--- src/rtl/systolic_feeder_if.sv ---
// systolic_feeder_if: matrix load port (valid/ready) between an operand
// source (master) and the systolic feeder (slave).
interface systolic_feeder_if #(
   parameter int N      = 4,
   parameter int DATA_W = 8
);
   logic                   load_valid;
   logic                   load_ready;
   logic                   load_sel;    // 0 = A bank, 1 = B bank
   logic [$clog2(N)-1:0]   load_row;
   logic [N*DATA_W-1:0]    load_data;   // element k at [k*DATA_W +: DATA_W]

   modport master (
      output load_valid, load_sel, load_row, load_data,
      input  load_ready
   );

   modport slave (
      input  load_valid, load_sel, load_row, load_data,
      output load_ready
   );
endinterface

--- src/rtl/systolic_feeder.sv ---
// systolic_feeder: buffers one A and one B matrix, then pulses the array
// reset and drives skewed, zero-padded wavefronts onto the left (A) and
// top (B) edges of an N x N systolic array. Signals done once the last
// operand has passed PE(N-1,N-1).
// Optional feature macro SPARSE_MASK_EN: adds per-edge nonzero flags
// (a_nz, b_nz) and a per-run count of zero operands in non-padding slots.
module systolic_feeder #(
   parameter int N      = 4,
   parameter int DATA_W = 8
) (
   input  logic                  clk,
   input  logic                  rst_n,
   systolic_feeder_if.slave      ld,
   input  logic                  start,
   output logic                  busy,
   output logic                  done,
   output logic                  arr_rst,
   output logic [DATA_W-1:0]     a_edge [N],
   output logic [DATA_W-1:0]     b_edge [N]
`ifdef SPARSE_MASK_EN
   ,
   output logic [N-1:0]          a_nz,
   output logic [N-1:0]          b_nz,
   output logic [$clog2(2*N*N):0] skip_cnt
`endif
);

   localparam int              T_W    = $clog2(3*N) + 1;
   localparam logic [T_W-1:0]  T_LAST = T_W'(3*N - 2);

   typedef enum logic [1:0] {
      S_IDLE,
      S_CLR,
      S_FEED,
      S_DONE
   } state_t;

   state_t                r_state;
   state_t                w_state_nxt;
   logic [T_W-1:0]        r_t;
   logic [T_W-1:0]        w_t_nxt;
   logic                  w_feed_nxt;
   logic                  w_load_fire;

   logic [DATA_W-1:0]     r_abuf [N][N];
   logic [DATA_W-1:0]     r_bbuf [N][N];
   logic [DATA_W-1:0]     w_a_nxt [N];
   logic [DATA_W-1:0]     w_b_nxt [N];

   // Loads are only taken in IDLE, and never while the reset is held.
   assign ld.load_ready = rst_n && (r_state == S_IDLE);
   assign w_load_fire   = ld.load_valid && ld.load_ready;

   // State register and feed counter.
   always_ff @(posedge clk or negedge rst_n) begin
      if (!rst_n) begin
         r_state <= S_IDLE;
         r_t     <= '0;
      end else begin
         r_state <= w_state_nxt;
         r_t     <= w_t_nxt;
      end
   end

   // Next state, next counter value and state-decoded control outputs.
   always_comb begin
      w_state_nxt = r_state;
      w_t_nxt     = '0;
      busy        = 1'b0;
      done        = 1'b0;
      arr_rst     = 1'b0;
      case (r_state)
         S_IDLE: begin
            arr_rst = 1'b1;
            if (start) w_state_nxt = S_CLR;
         end
         S_CLR: begin
            arr_rst     = 1'b1;
            busy        = 1'b1;
            w_state_nxt = S_FEED;
         end
         S_FEED: begin
            busy = 1'b1;
            if (r_t == T_LAST) w_state_nxt = S_DONE;
            else               w_t_nxt     = r_t + 1'b1;
         end
         S_DONE: begin
            busy        = 1'b1;
            done        = 1'b1;
            w_state_nxt = S_IDLE;
         end
         default: w_state_nxt = S_IDLE;
      endcase
      w_feed_nxt = (w_state_nxt == S_FEED);
   end

   // Operand banks: cleared only by rst_n, written row-wise by load beats.
   always_ff @(posedge clk or negedge rst_n) begin
      if (!rst_n) begin
         for (int r = 0; r < N; r++) begin
            for (int k = 0; k < N; k++) begin
               r_abuf[r][k] <= '0;
               r_bbuf[r][k] <= '0;
            end
         end
      end else if (w_load_fire) begin
         for (int k = 0; k < N; k++) begin
            if (ld.load_sel) r_bbuf[ld.load_row][k] <= ld.load_data[k*DATA_W +: DATA_W];
            else             r_abuf[ld.load_row][k] <= ld.load_data[k*DATA_W +: DATA_W];
         end
      end
   end

   // Skewed operands for the next cycle's counter value; the edge registers
   // then present slot t in the same cycle the array counts t.
   always_comb begin
      for (int i = 0; i < N; i++) begin
         w_a_nxt[i] = '0;
         w_b_nxt[i] = '0;
      end
      if (w_feed_nxt) begin
         for (int i = 0; i < N; i++) begin
            for (int k = 0; k < N; k++) begin
               if (int'(w_t_nxt) == i + k) begin
                  w_a_nxt[i] = r_abuf[i][k];
                  w_b_nxt[i] = r_bbuf[k][i];
               end
            end
         end
      end
   end

   // Edge registers; zero outside FEED and forced to zero by reset.
   always_ff @(posedge clk or negedge rst_n) begin
      if (!rst_n) begin
         for (int i = 0; i < N; i++) begin
            a_edge[i] <= '0;
            b_edge[i] <= '0;
         end
      end else begin
         for (int i = 0; i < N; i++) begin
            a_edge[i] <= w_a_nxt[i];
            b_edge[i] <= w_b_nxt[i];
         end
      end
   end

`ifdef SPARSE_MASK_EN
   logic [N-1:0]             w_slot;
   logic [$clog2(2*N*N):0]   w_zero_cnt;

   // Zero operands that fall in real (non-padding) slots of the next cycle.
   always_comb begin
      w_zero_cnt = '0;
      for (int i = 0; i < N; i++) begin
         w_slot[i] = w_feed_nxt && (int'(w_t_nxt) >= i) && (int'(w_t_nxt) < i + N);
         if (w_slot[i] && (w_a_nxt[i] == '0)) w_zero_cnt = w_zero_cnt + 1'b1;
         if (w_slot[i] && (w_b_nxt[i] == '0)) w_zero_cnt = w_zero_cnt + 1'b1;
      end
   end

   // Nonzero flags track the edge registers; skip count restarts on each run.
   always_ff @(posedge clk or negedge rst_n) begin
      if (!rst_n) begin
         a_nz     <= '0;
         b_nz     <= '0;
         skip_cnt <= '0;
      end else begin
         for (int i = 0; i < N; i++) begin
            a_nz[i] <= (w_a_nxt[i] != '0);
            b_nz[i] <= (w_b_nxt[i] != '0);
         end
         if (w_state_nxt == S_CLR) skip_cnt <= '0;
         else if (w_feed_nxt)      skip_cnt <= skip_cnt + w_zero_cnt;
      end
   end
`endif

endmodule

--- src/flat_wrapper.sv ---
// flat-port wrapper written by rule: the top's interface ports become plain ports
module systolic_feeder_flat 
#(
   parameter int N      = 4,
   parameter int DATA_W = 8
)
  (clk, rst_n, start, busy, done, arr_rst, a_edge, b_edge, ld_load_valid, ld_load_sel, ld_load_row, ld_load_data, ld_load_ready);
  systolic_feeder_if #(.N(N), .DATA_W(DATA_W)) ld_i ();
  input  logic clk;
  input  logic rst_n;
  input  logic start;
  output logic busy;
  output logic done;
  output logic arr_rst;
  output logic [DATA_W-1:0] a_edge[N];
  output logic [DATA_W-1:0] b_edge[N];
  input wire logic [$bits(ld_i.load_valid)-1:0] ld_load_valid;
  input wire logic [$bits(ld_i.load_sel)-1:0] ld_load_sel;
  input wire logic [$bits(ld_i.load_row)-1:0] ld_load_row;
  input wire logic [$bits(ld_i.load_data)-1:0] ld_load_data;
  output wire logic [$bits(ld_i.load_ready)-1:0] ld_load_ready;
  assign ld_i.load_valid = ld_load_valid;
  assign ld_i.load_sel = ld_load_sel;
  assign ld_i.load_row = ld_load_row;
  assign ld_i.load_data = ld_load_data;
  assign ld_load_ready = ld_i.load_ready;
  systolic_feeder #(.N(N), .DATA_W(DATA_W)) u_core (.clk(clk), .rst_n(rst_n), .ld(ld_i), .start(start), .busy(busy), .done(done), .arr_rst(arr_rst), .a_edge(a_edge), .b_edge(b_edge));
endmodule
--- config.mk ---
export PLATFORM = asap7
export DESIGN_NAME = systolic_feeder_flat
export DESIGN_NICKNAME = d
export VERILOG_FILES = /design/src/rtl/systolic_feeder_if.sv /design/src/rtl/systolic_feeder.sv /design/src/flat_wrapper.sv
export SDC_FILE = /design/constraint.sdc
export NUM_CORES = 1
export LEC_CHECK = 0
export BUFFER_PORTS_ARGS = -buffer_cell BUFx2_ASAP7_75t_R
export CORE_MARGIN = 1.2
export CORE_UTILIZATION = 30
export CORNER = TC
export DETAILED_ROUTE_END_ITERATION = 8
export SETUP_SLACK_MARGIN = 40.0
export SLEW_MARGIN = 30
export SYNTH_ARGS = -nofsm -noshare
export SYNTH_HDL_FRONTEND = slang
export SYNTH_SLANG_ARGS = --single-unit
export TNS_END_PERCENT = 20
--- constraint.sdc ---
# times in ps, capacitances in fF
create_clock -name clk -period 412 [get_ports clk]
set_input_delay 103 -clock clk [delete_from_list [all_inputs] [get_ports clk]]
set_output_delay 103 -clock clk [all_outputs]
set_load 2 [all_outputs]
Word level (Yosys, flattened, before mapping). Cells that the tools add are included.

Add/sub/neg operators: 1. $mul: 0. Div/mod/pow operators: 0. Order comparisons: 2. Eq/ne operators: 11. Shifts and indexed selects: 0. Multiplexer cells: 72. Bitwise gates (word level): 1. Reductions and logical operators: 7.

Operators by type and width (count): 2-to-1 mux 128 bit (14); bitwise mux 128 bit (8); 2-to-1 mux 8 bit (33); demux 32 bit (select 2 bit) (4); 2-to-1 mux 32 bit (3); 2-to-1 mux 24 bit (1); == test 5 x 4 -> 1 bit (second input constant) (4); 2-to-1 mux 16 bit (1); == test 5 x 3 -> 1 bit (second input constant) (2); 2-to-1 mux 5 bit (2); case mux 2 bit (4 select lines) (1); == test 2 bit (second input constant) (3); adder 5 x 1 -> 5 bit (second input constant) (1); == test 5 x 2 -> 1 bit (second input constant) (1); logical NOT 5 bit (1); 2-to-1 mux 2 bit (2); greater-or-equal comparator 3 bit (second input constant) (1); logical AND 1 bit (3); less-than comparator 3 x 1 -> 1 bit (second input constant) (1); 2-to-1 mux 1 bit (3); NOT 2 -> 3 bit (1); OR reduction 3 bit (1); == test 2 x 1 -> 1 bit (second input constant) (1); logical NOT 2 bit (1); OR reduction 2 bit (1).

Flip-flop bits (word level): 327. Latch bits: 0. RAM bits: 0. ROM bits: 0. Bits of input ports: 39. Output and inout port bits: 68. Logic and storage cells: 136. Memories kept: 0.

Depth between registers and ports, before layout. Gate-level depths: netlist of the first run.

Word-level depth: 16. Gate-level depth with buffers: 9. Gate-level depth less buffers: 6.

Worst setup path before layout of the first run. Ideal clock, no wire load.

Path type: register to register. Start point: register u_core.r_state[1]. End point: register u_core.b_edge[1] in the netlist's numbering. Library setup time: 21.2 ps. Arrival: 302.4 ps. Required time: 390.8 ps. Slack: 88.3 ps. Stages on the path, launching flop included: 9. Buffers on the path: 3. Period minus slack after synthesis: 323.7 ps. Cells stage by stage: DFFASRHQNx1 > BUFx3 > INVx1 > NAND2x1 > OR5x1 > BUFx2 > BUFx2 > OAI22x1 > AO221x1.

RTL lines: start, declared (RTL line systolic_feeder.sv:38) `state_t r_state;`; start signal, assigned (RTL line systolic_feeder.sv:60) `r_state <= w_state_nxt;`; end signal, assigned by index (RTL line systolic_feeder.sv:143) `b_edge[i] <= w_b_nxt[i];`; end, declared (RTL line systolic_feeder.sv:19) `output logic [DATA_W-1:0] b_edge [N]`.

==> results of run 1 <==
kinds of logic (layout without fill, tap and decap cells):
family	count (synthesis)	in the layout	share of synthesized area, %
AO/OA/AOI/OAI	404	404	21.3
XOR/XNOR	3	3	0.228
buffers and inverters	263	354	7.12
flip-flops	327	327	58.6
other	1	327	0.0207
AND/OR/NAND/NOR	302	302	12.7
cell usage in the layout, fill, tap and decap left out, drive strengths merged:
| cell | n |
|---|---|
| DFFASRHQN | 327 |
| TIEHI | 327 |
| AO21 | 244 |
| NOR2 | 202 |
| INV | 177 |
| BUF | 176 |
| AND2 | 50 |
| OAI22 | 48 |
| AO221 | 48 |
| OA22 | 32 |
| AOI221 | 16 |
| OA21 | 15 |
| NAND2 | 14 |
| AND3 | 9 |
| OR3 | 7 |
| OR2 | 5 |
| OR4 | 4 |
| OR5 | 4 |
| AND5 | 3 |
| NOR3 | 2 |
| XNOR2 | 2 |
| AND4 | 2 |
| XOR2 | 1 |
| AOI21 | 1 |
| CKINVDC | 1 |
area by class of cell:
class	count	area [um^2]	share of cell area, %
Inverter	173	7.58	3.06
Clock inverter	5	0.787	0.318
Sequential cell	327	124	50.1
Timing Repair Buffer	147	14.3	5.76
Clock buffer	29	7.32	2.96
Tie cell	327	14.3	5.78
Multi-Input combinational cell	709	72.3	29.2
Tap cell	243	7.09	2.86
cells in the mapped netlist:
cell,n
OR4x1,4
OA22x2,32
OAI22x1,48
BUFx3,10
AND4x1,2
BUFx6f,8
OA21x2,15
OR2x2,5
NOR3x1,2
NOR2x2,1
INVx2,1
AOI21x1,1
OR3x1,7
AND5x1,3
XNOR2x2,2
XOR2x2,1
NAND2x1,14
AOI221x1,16
TIEHIx1,1
BUFx2,68
OR5x1,4
DFFASRHQNx1,327
BUFx4f,4
NOR2x1,201
AO221x1,48
AND3x1,9
INVx1,172
AO21x1,244
AND2x2,50
worst paths after layout:
check / startpoint / to / slack (ps) / cells past startpoint
worst min register to register: u_core.r_bbuf[26] / u_core.b_edge[26] / 61 / 1
worst max register to register: u_core.r_t[1] / u_core.b_edge[17] / 47 / 6
worst min-delay path: rst_n / u_core.r_bbuf[80] / 36 / 2
min in group clk: ld_load_data[31] / u_core.r_bbuf[39] / 48 / 2
worst max-delay path: u_core.r_t[1] / u_core.b_edge[17] / 47 / 6
max in group asynchronous: rst_n / u_core.r_bbuf[36] / 153 / 6
metrics by stage:
stage / setup slack, ps / power (mW) / cell area, um^2 / utilization, % / cells
after floorplan: 88.3 / 2.85 / 226 / - / 1626
after global placement: 49.4 / 3.09 / 237 / 34.2 / 1919
after detailed placement: 47.8 / 3.11 / 237 / 34.2 / 1919
after CTS: 44.6 / 3.82 / 245 / 35.4 / 1953
after global routing: 42.2 / 3.94 / 248 / 35.7 / 1960
final: 47.2 / 3.81 / 248 / 35.7 / 1960
state kept, by name (all words and copies together), names as in the netlist:
| signal | cells |
|---|---|
| u_core.r_abuf | 128 |
| u_core.r_t | 5 |
| u_core.r_state | 2 |
| u_core.b_edge | 32 |
| u_core.a_edge | 32 |
| u_core.r_bbuf | 128 |
worst register-to-register path, delay by kind of cell (launching register included):
family / cells / stage delay, ps
AND/OR/NAND/NOR: 3 / 137
flip-flops: 1 / 84
buffers and inverters: 2 / 84
AO/OA/AOI/OAI: 1 / 38
power groups by stage:
stage	sequential, mW	clock (mW)	combinational (mW)
after global placement	1.87	0	1.22
after CTS	1.85	0.724	1.24
final	1.85	0.716	1.25
after global routing	1.87	0.751	1.32
after floorplan	1.83	0	1.02
after detailed placement	1.87	0	1.23
repair_timing:
item | CTS | global route
endpoints found under the setup margin | 0 | 6
setup buffers | 0 | 1
gates resized for setup | 0 | 0
per-layer routing:
layer / track usage [%] / routed length (um) / up-vias
M1: - / - / 4791
M2: 17.6 / 2010 / 8176
M3: 14.5 / 2490 / 764
M4: 1.49 / 433 / 81
M5: 1.27 / 117 / 0
M6: 0 / 0 / 0
M7: 0 / 0 / -
==> reports/qor.yml, run 1 <==
worstSetupPathType: "reg2reg"
wl_per_cell_um: 2.58
insertion_delay_ps: 92
ir_drop_mv: 4.50
synth_top_area_share_pct: 58.6
cp_data_required_time_ps: 482
coreArea_um2: 693
power.internal_mw: 2.57
nNetsFinal: 1743
io_buffers: 106
yosys_warnings: 1
synth_area_per_cell_um2: 0.163
synthCells: 1300
pwr-share-comb_pct: 32.7
power_density_nw_per_um2: 15400
timing.final.crit_share_pct: 88.6
start_kind: "flip-flop"
die_area_um2: 838
max_freq_ghz: 2.74
swShare_pct: 32.5
netlist_area_um2: 211
power_frac_clock_pct: 18.8
pin_count: 107
crit_path_max_fanout: 15
cp_num_buf_inv: 2
grt_overflow_total: 0
status: "finished clean"
grt_max_degree: 172
synth.area.top_cells: "DFFASRHQNx1, AO21x1, NOR2x1, INVx1, AO221x1"
yosysUniqueCellTypes: 29
clk_pin_slew_ps: 19
hold_viol_final: 0
p_sw_mw: 1.24
area_delta_synth_final_pct: 17.2
worstMarginPinSlew_ps: 156
relSlewSlack_pct: 51.1
period_needed_ps: 365
grt_pass1_vias: 12300
setup_violations: 0
wl_um: 5050
max-clock-path-buffers: 3
clock-skew-final_ps: 10.5
drv_cap: 0
gp_congestion: 0.553
die_y_um: 28.9
leakagePower_nw: 154
cts_tree: "built"
clock_sinks: 327
end_kind: "flip-flop"
grt_first_pass_wirelength_um: 7520
ys_ff_latch: 327
hpwl_um: 3290
drt_iter0_drc: 427
cp_top_family: "simple AND/OR/NAND/NOR gates"
start_util_pct: 30.5
vias: 13800
drt_pass1_iterations: 4
num_antenna_cells: 0
path_cells: "INVx1 -> AND5x1 -> OR4x1 -> NOR2x2 -> BUFx3 -> AO221x1"
p_seq_share_pct: 48.5
setup_tns_ps: 0
final_antenna_net_count: 0
cts-hold-fix-buffers: 0
drc: 0
rsz0062_at_grt: "false"
grtUsageTotal_pct: 7.13
hold-worst-slack_ps: 36.1
slew_violations: 0
hold_class: "in2async"
ys_seq_area_share_pct: 58.6
h-tree-depth: 1
synth_top_area_cell: "DFFASRHQNx1"
vias_per_cell: 7.05
crit_arrival_ps: 435
cts_buffers: 19
rows: 97
cp_slowest_cell: "DFFASRHQNx1"
critPathMaxStageDelay_ps: 84
fill_cells: 3153
clockRootBuffer: "BUFx8"
drive_gt1_share_pct: 16.8
die_x_um: 28.9
(Power assumes the default switching activity.)
==> run 2, diff against run 1 <==
--- a/config.mk
+++ b/config.mk
@@ -5,11 +5,15 @@
 export SDC_FILE = /design/constraint.sdc
 export NUM_CORES = 1
 export LEC_CHECK = 0
+export ABC_CLOCK_PERIOD_IN_PS = 412
 export BUFFER_PORTS_ARGS = -buffer_cell BUFx2_ASAP7_75t_R
+export CELL_PAD_IN_SITES_DETAIL_PLACEMENT = 1
+export CELL_PAD_IN_SITES_GLOBAL_PLACEMENT = 2
 export CORE_MARGIN = 1.2
 export CORE_UTILIZATION = 30
 export CORNER = TC
 export DETAILED_ROUTE_END_ITERATION = 8
+export PLACE_DENSITY_LB_ADDON = 0.1
 export SETUP_SLACK_MARGIN = 40.0
 export SLEW_MARGIN = 30
 export SYNTH_ARGS = -nofsm -noshare
==> reports/qor.yml, run 2 (synthesis gave the netlist of run 1 again) <==
hpwl_um: 3470  # was 3290 um
final_antenna_net_count: 0  # unchanged
nNetsFinal: 1750  # was 1743
setup_violations: 0  # unchanged
grt_first_pass_wirelength_um: 8150  # was 7520 um
timing.final.crit_share_pct: 87.4  # was 88.6%
cts_tree: "built"  # unchanged
post-route-util_pct: 35.8  # was 35.7%
critPathMaxStageDelay_ps: 76  # was 84 ps
power_density_nw_per_um2: 15700  # was 15400 nW/um^2
start_util_pct: 30.5  # unchanged
grt_max_degree: 110  # was 172
clk_pin_slew_ps: 17  # was 19 ps
pin_count: 107  # unchanged
fin_cells: 1967  # was 1960
end_kind: "flip-flop"  # unchanged
grtUsageTotal_pct: 7.88  # was 7.13%
reg2reg_slack_ps: 52  # was 47 ps
vias: 13800  # about the same
cp_slowest_cell: "DFFASRHQNx1"  # unchanged
cts-hold-fix-buffers: 0  # unchanged
max_freq_ghz: 2.78  # was 2.74 GHz
vias_per_cell: 7.04  # was 7.05
drc: 0  # unchanged
drive_gt1_share_pct: 17.1  # was 16.8%
relSlewSlack_pct: 37.8  # was 51.1%
power_frac_clock_pct: 20.2  # was 18.8%
dpl.cell_count: 1922  # was 1919
io_buffers: 106  # unchanged
pwr-share-comb_pct: 32.2  # was 32.7%
hold_viol_final: 0  # unchanged
ir_drop_mv: 3.53  # was 4.50 mV
max-clock-path-buffers: 3  # unchanged
grt_overflow_total: 0  # unchanged
drt_iter0_drc: 294  # was 427
crit_arrival_ps: 441  # was 435 ps
cts_buffers: 21  # was 19
coreArea_um2: 693  # unchanged
setup_tns_ps: 0  # unchanged
p_sw_mw: 1.25  # was 1.24 mW
die_y_um: 28.9  # unchanged
ctsResizeCount: 0  # unchanged
drt_pass1_iterations: 4  # unchanged
rows: 97  # unchanged
path_cells: "BUFx3 -> AND4x1 -> AND2x2 -> AND3x1 -> BUFx6f -> NOR2x1 -> AO21x1"  # was INVx1 -> AND5x1 -> OR4x1 -> NOR2x2 -> BUFx3 -> AO221x1
area_delta_synth_final_pct: 17.2  # about the same
rsz0062_at_grt: "false"  # unchanged
power.internal_mw: 2.63  # was 2.57 mW
gp_congestion: 0.545  # was 0.553
p_seq_share_pct: 47.6  # was 48.5%
hold_class: "in2async"  # unchanged
h-tree-depth: 1  # unchanged
clockRootBuffer: "BUFx8"  # unchanged
status: "finished clean"  # unchanged
clock-skew-final_ps: 8.02  # was 10.5 ps
slew_violations: 0  # unchanged
die_x_um: 28.9  # unchanged
clock_sinks: 327  # unchanged
die_area_um2: 838  # unchanged
leakagePower_nw: 155  # was 154 nW
wl_per_cell_um: 2.83  # was 2.58 um
worstSetupPathType: "reg2reg"  # unchanged
final_cell_mix: "DFFASRHQNx1, TIEHIx1, AO21x1"  # unchanged
insertion_delay_ps: 92  # about the same
worstMarginPinSlew_ps: 199  # was 156 ps
num_antenna_cells: 0  # unchanged
start_kind: "flip-flop"  # unchanged
period_needed_ps: 360  # was 365 ps
top_regs: "u_core.r_abuf (128), u_core.r_bbuf (128)"  # unchanged
crit_path_max_fanout: 56  # was 15
drv_cap: 0  # unchanged
swShare_pct: 32.3  # was 32.5%
cp_data_required_time_ps: 492  # was 482 ps
power.total_mw: 3.89  # was 3.81 mW
wl_um: 5560  # was 5050 um
grt_pass1_vias: 12700  # was 12.3k
run 2: changes by cell type in the layout (fill, tap and decap cells not counted), sizes merged:
cell | before | now
INV | 177 | 176
BUF | 176 | 184
run 2: per-layer routing:
layer | track usage [%] | vias to the layer above | share of wire [%] | wire, um
M1 | - | 4805 | - | -
M2 | 19.8 | 8416 | 44 | 2440
M3 | 16.1 | 544 | 49 | 2720
M4 | 1.40 | 84 | 5.6 | 310
M5 | 1.09 | 0 | 1.6 | 91
M6 | 0 | 0 | 0 | 0
M7 | 0 | - | 0 | 0
run 2: worst paths after layout:
check                                   from                  to  cells past startpoint
min in group clk            ld_load_data[29]    u_core.r_bbuf[5]                      2
setup reg to reg           u_core.r_state[0]   u_core.r_abuf[35]                      7
setup / recovery           u_core.r_state[0]   u_core.r_abuf[35]                      7
hold / removal                         rst_n   u_core.b_edge[15]                      1
max in group asynchronous              rst_n  u_core.r_bbuf[103]                      3
hold reg to reg            u_core.r_abuf[98]   u_core.a_edge[26]                      1
run 2: area by class of cell:
class,count,area (um^2)
clock buffer,32,8.46
timing repair buffer,152,13.4
fill,3849,445
sequential,327,124
clock inverter,4,0.671
multi-input combinational,709,72.3
tap,243,7.09
inverter,173,7.58
tie,327,14.3
run 2: power by group through the flow:
stage | clock, mW | sequential (mW) | combinational (mW)
2_1_floorplan | 0 | 1.83 | 1.02
3_3_place_gp | 0 | 1.88 | 1.24
3_5_place_dp | 0 | 1.88 | 1.24
4_1_cts | 0.801 | 1.86 | 1.26
5_1_grt | 0.828 | 1.88 | 1.33
6_report | 0.785 | 1.85 | 1.25
run 2: critical path, delay by kind of cell (launching register included):
kind | cells | cell delay, ps
simple gates | 4 | 134
flops | 1 | 76
buf+inv | 2 | 61
compound gates | 1 | 27
run 2: stage by stage:
stage / setup WS [ps] / area [um^2] / hold WS, ps
2_1_floorplan: 88.3 / 226 / 65.7
6_report: 51.9 / 248 / 10.2
3_5_place_dp: 34.7 / 238 / 67.8
4_1_cts: 43.4 / 247 / 4.60
5_1_grt: 37.9 / 248 / 4.51
3_3_place_gp: 36.4 / 238 / 67.4
run 2: timing repair:
| item | in CTS | in global routing |
|---|---|---|
| pin swaps | 0 | 1 |
| setup buffers | 2 | 7 |
| endpoints found under the setup margin | 6 | 22 |
==> run 3, diff against run 2 <==
--- a/config.mk
+++ b/config.mk
@@ -5,15 +5,15 @@
 export SDC_FILE = /design/constraint.sdc
 export NUM_CORES = 1
 export LEC_CHECK = 0
-export ABC_CLOCK_PERIOD_IN_PS = 412
+export ABC_CLOCK_PERIOD_IN_PS = 310
 export BUFFER_PORTS_ARGS = -buffer_cell BUFx2_ASAP7_75t_R
-export CELL_PAD_IN_SITES_DETAIL_PLACEMENT = 1
-export CELL_PAD_IN_SITES_GLOBAL_PLACEMENT = 2
+export CELL_PAD_IN_SITES_DETAIL_PLACEMENT = 0
+export CELL_PAD_IN_SITES_GLOBAL_PLACEMENT = 1
 export CORE_MARGIN = 1.2
 export CORE_UTILIZATION = 30
 export CORNER = TC
 export DETAILED_ROUTE_END_ITERATION = 8
-export PLACE_DENSITY_LB_ADDON = 0.1
+export PLACE_DENSITY = 0.58
 export SETUP_SLACK_MARGIN = 40.0
 export SLEW_MARGIN = 30
 export SYNTH_ARGS = -nofsm -noshare
==> constraint.sdc (replaced) <==
# times in ps, capacitances in fF
create_clock -name clk -period 310 [get_ports clk]
set_input_delay 77.5 -clock clk [delete_from_list [all_inputs] [get_ports clk]]
set_output_delay 77.5 -clock clk [all_outputs]
set_load 2 [all_outputs]
==> reports/qor.yml, run 3 (synthesis gave the netlist of run 1 again) <==
clock_sinks: 327  # unchanged
drc: 0  # unchanged
final_cell_mix: "DFFASRHQNx1, TIEHIx1, AO21x1"  # unchanged
crit_arrival_ps: 389  # was 441 ps
status: "complete, but fails checks"  # was finished clean
start_util_pct: 30.5  # unchanged
p_sw_mw: 1.79  # was 1.25 mW
wl_per_cell_um: 2.70  # was 2.83 um
worstMarginPinSlew_ps: 241  # was 199 ps
crit_path_start: "u_core.r_t[0]"  # was u_core.r_state[0]
rows: 97  # unchanged
drv_cap: 0  # unchanged
coreArea_um2: 693  # unchanged
top_regs: "u_core.r_abuf (128), u_core.r_bbuf (128)"  # unchanged
clk_pin_slew_ps: 18  # was 17 ps
final_antenna_net_count: 0  # unchanged
slew_violations: 0  # unchanged
power.internal_mw: 3.66  # was 2.63 mW
gp_congestion: 0.538  # was 0.545
path_cells: "BUFx3 -> NOR3x2 -> XNOR2x2 -> OR4x1 -> BUFx3 -> OA22x2 -> AOI221x1"  # was BUFx3 -> AND4x1 -> AND2x2 -> AND3x1 -> BUFx6f -> NOR2x1 -> AO21x1
cp_slowest_cell: "DFFASRHQNx1"  # unchanged
vias: 14200  # was 13.8k
grt_pass1_vias: 12600  # was 12.7k
crit_path_max_fanout: 16  # was 56
r2r-end: "u_core.a_edge[26]"  # was u_core.r_abuf[35]
pin_count: 107  # unchanged
rsz0062_at_grt: "true"  # was false
drt_pass1_iterations: 4  # unchanged
hold-worst-slack_ps: 8.62  # was 10.2 ps
grt_overflow_total: 0  # unchanged
cts_tree: "built"  # unchanged
reg2reg_slack_ps: -13  # was 52 ps
hpwl_um: 3490  # was 3470 um
area_delta_synth_final_pct: 30.6  # was 17.2%
worstSetupPathType: "reg2reg"  # unchanged
grtUsageTotal_pct: 7.70  # was 7.88%
p_seq_share_pct: 47.2  # was 47.6%
nNetsFinal: 1815  # was 1750
critPathMaxStageDelay_ps: 65  # was 76 ps
top_layer: "M5"  # unchanged
ir_drop_mv: 5.89  # was 3.53 mV
die_y_um: 28.9  # unchanged
insertion_delay_ps: 94  # was 92 ps
cp_data_required_time_ps: 375  # was 492 ps
max-clock-path-buffers: 3  # unchanged
cts_buffers: 20  # was 21
timing.final.crit_share_pct: 104  # was 87.4%
critical_path.most_common_cell: "BUFx3"
vias_per_cell: 7.01  # was 7.04
io_buffers: 106  # unchanged
grt_first_pass_wirelength_um: 7980  # was 8150 um
leakagePower_nw: 214  # was 155 nW
setup_violations: 60  # was 0
pwr-share-comb_pct: 35.3  # was 32.2%
hold_class: "in2async"  # unchanged
die_area_um2: 838  # unchanged
max_freq_ghz: 3.09  # was 2.78 GHz
setup_tns_ps: -443  # was 0 ps
grt_max_degree: 144  # was 110
r2r_start: "u_core.r_t[0]"  # was u_core.r_state[0]
m2Wirelength_um: 2250  # was 2440 um
period_needed_ps: 323  # was 360 ps
power_frac_clock_pct: 17.5  # was 20.2%
swShare_pct: 32.9  # was 32.3%
wl_um: 5490  # was 5560 um
rr_worst_depth: 7  # unchanged
die_x_um: 28.9  # unchanged
drive_gt1_share_pct: 30.2  # was 17.1%
clock-skew-final_ps: 11.2  # was 8.02 ps
power_density_nw_per_um2: 19700  # was 15700 nW/um^2
clockRootBuffer: "BUFx8"  # unchanged
end_kind: "flip-flop"  # unchanged
violations: "negative setup slack"
hold_viol_final: 0  # unchanged
drt_iter0_drc: 348  # was 294
finalWorstSetupSlack_ps: -13.1  # was 51.9 ps
start_kind: "flip-flop"  # unchanged
relSlewSlack_pct: 24.8  # was 37.8%
route.m4.wl_um: 350  # was 310 um
num_antenna_cells: 0  # unchanged
h-tree-depth: 1  # unchanged
crit_end: "u_core.a_edge[26]"  # was u_core.r_abuf[35]
wl_m3_um: 2750  # was 2720 um
-- run 3: critical path: cells and delay by family, from the launching register on --
family,cells,cell delay (ps)
AO/OA/AOI/OAI,2,52
XOR/XNOR,1,41
buffers and inverters,2,71
flip-flops,1,65
AND/OR/NAND/NOR,2,63
-- run 3: final cells by class --
class,instances,area (um^2)
Fill cell,3273,417
Sequential cell,327,124
Multi-Input combinational cell,710,85.4
Timing Repair Buffer,217,29.8
Tie cell,327,14.3
Inverter,173,7.63
Clock buffer,31,7.49
Tap cell,243,7.09
Clock inverter,4,0.365
-- run 3: timing repair --
action	CTS	global route
setup buffers	10	8
resized for setup	189	180
hold endpoints to repair	0	0
hold buffers	0	0
setup endpoints to repair	353	371
pin swaps	53	98
gates cloned	10	4
-- run 3: stage by stage --
step	power [mW]	area, um^2	setup WS, ps	util [%]	cells
floorplan	3.81	228	7.00	-	1626
global placement	4.17	244	-6.98	35.2	1962
detailed placement	4.18	244	-11.7	35.2	1962
CTS	5.29	262	-10.2	37.8	2017
global route	5.64	276	-19.6	39.8	2032
finish	5.45	276	-13.1	39.8	2032
-- run 3: worst min path at each step --
stage / to / slack, ps / depth (start not counted)
2_1_floorplan: u_core.a_edge[0] / 56 / 0
3_3_place_gp: u_core.b_edge[31] / 67 / 1
3_5_place_dp: u_core.b_edge[25] / 67 / 1
4_1_cts: u_core.r_bbuf[123] / 4 / 2
5_1_grt: u_core.r_bbuf[123] / 3 / 2
6_report: u_core.r_bbuf[24] / 9 / 2
-- run 3: power by group through the flow --
stage                     clock network, mW  registers [mW]  logic, mW
final                                 0.952            2.58       1.92
after global routing                   1.00            2.61       2.03
after CTS                             0.968            2.51       1.82
after detailed placement                  0            2.50       1.68
after global placement                    0            2.50       1.67
after floorplan                           0            2.43       1.38
-- run 3: layer usage --
layer | global-route usage (%) | vias to the layer above
M7 | 0 | -
M6 | 0 | 0
M5 | 1.32 | 0
M4 | 1.27 | 108
M3 | 15.9 | 638
M2 | 19.0 | 8567
M1 | - | 4936
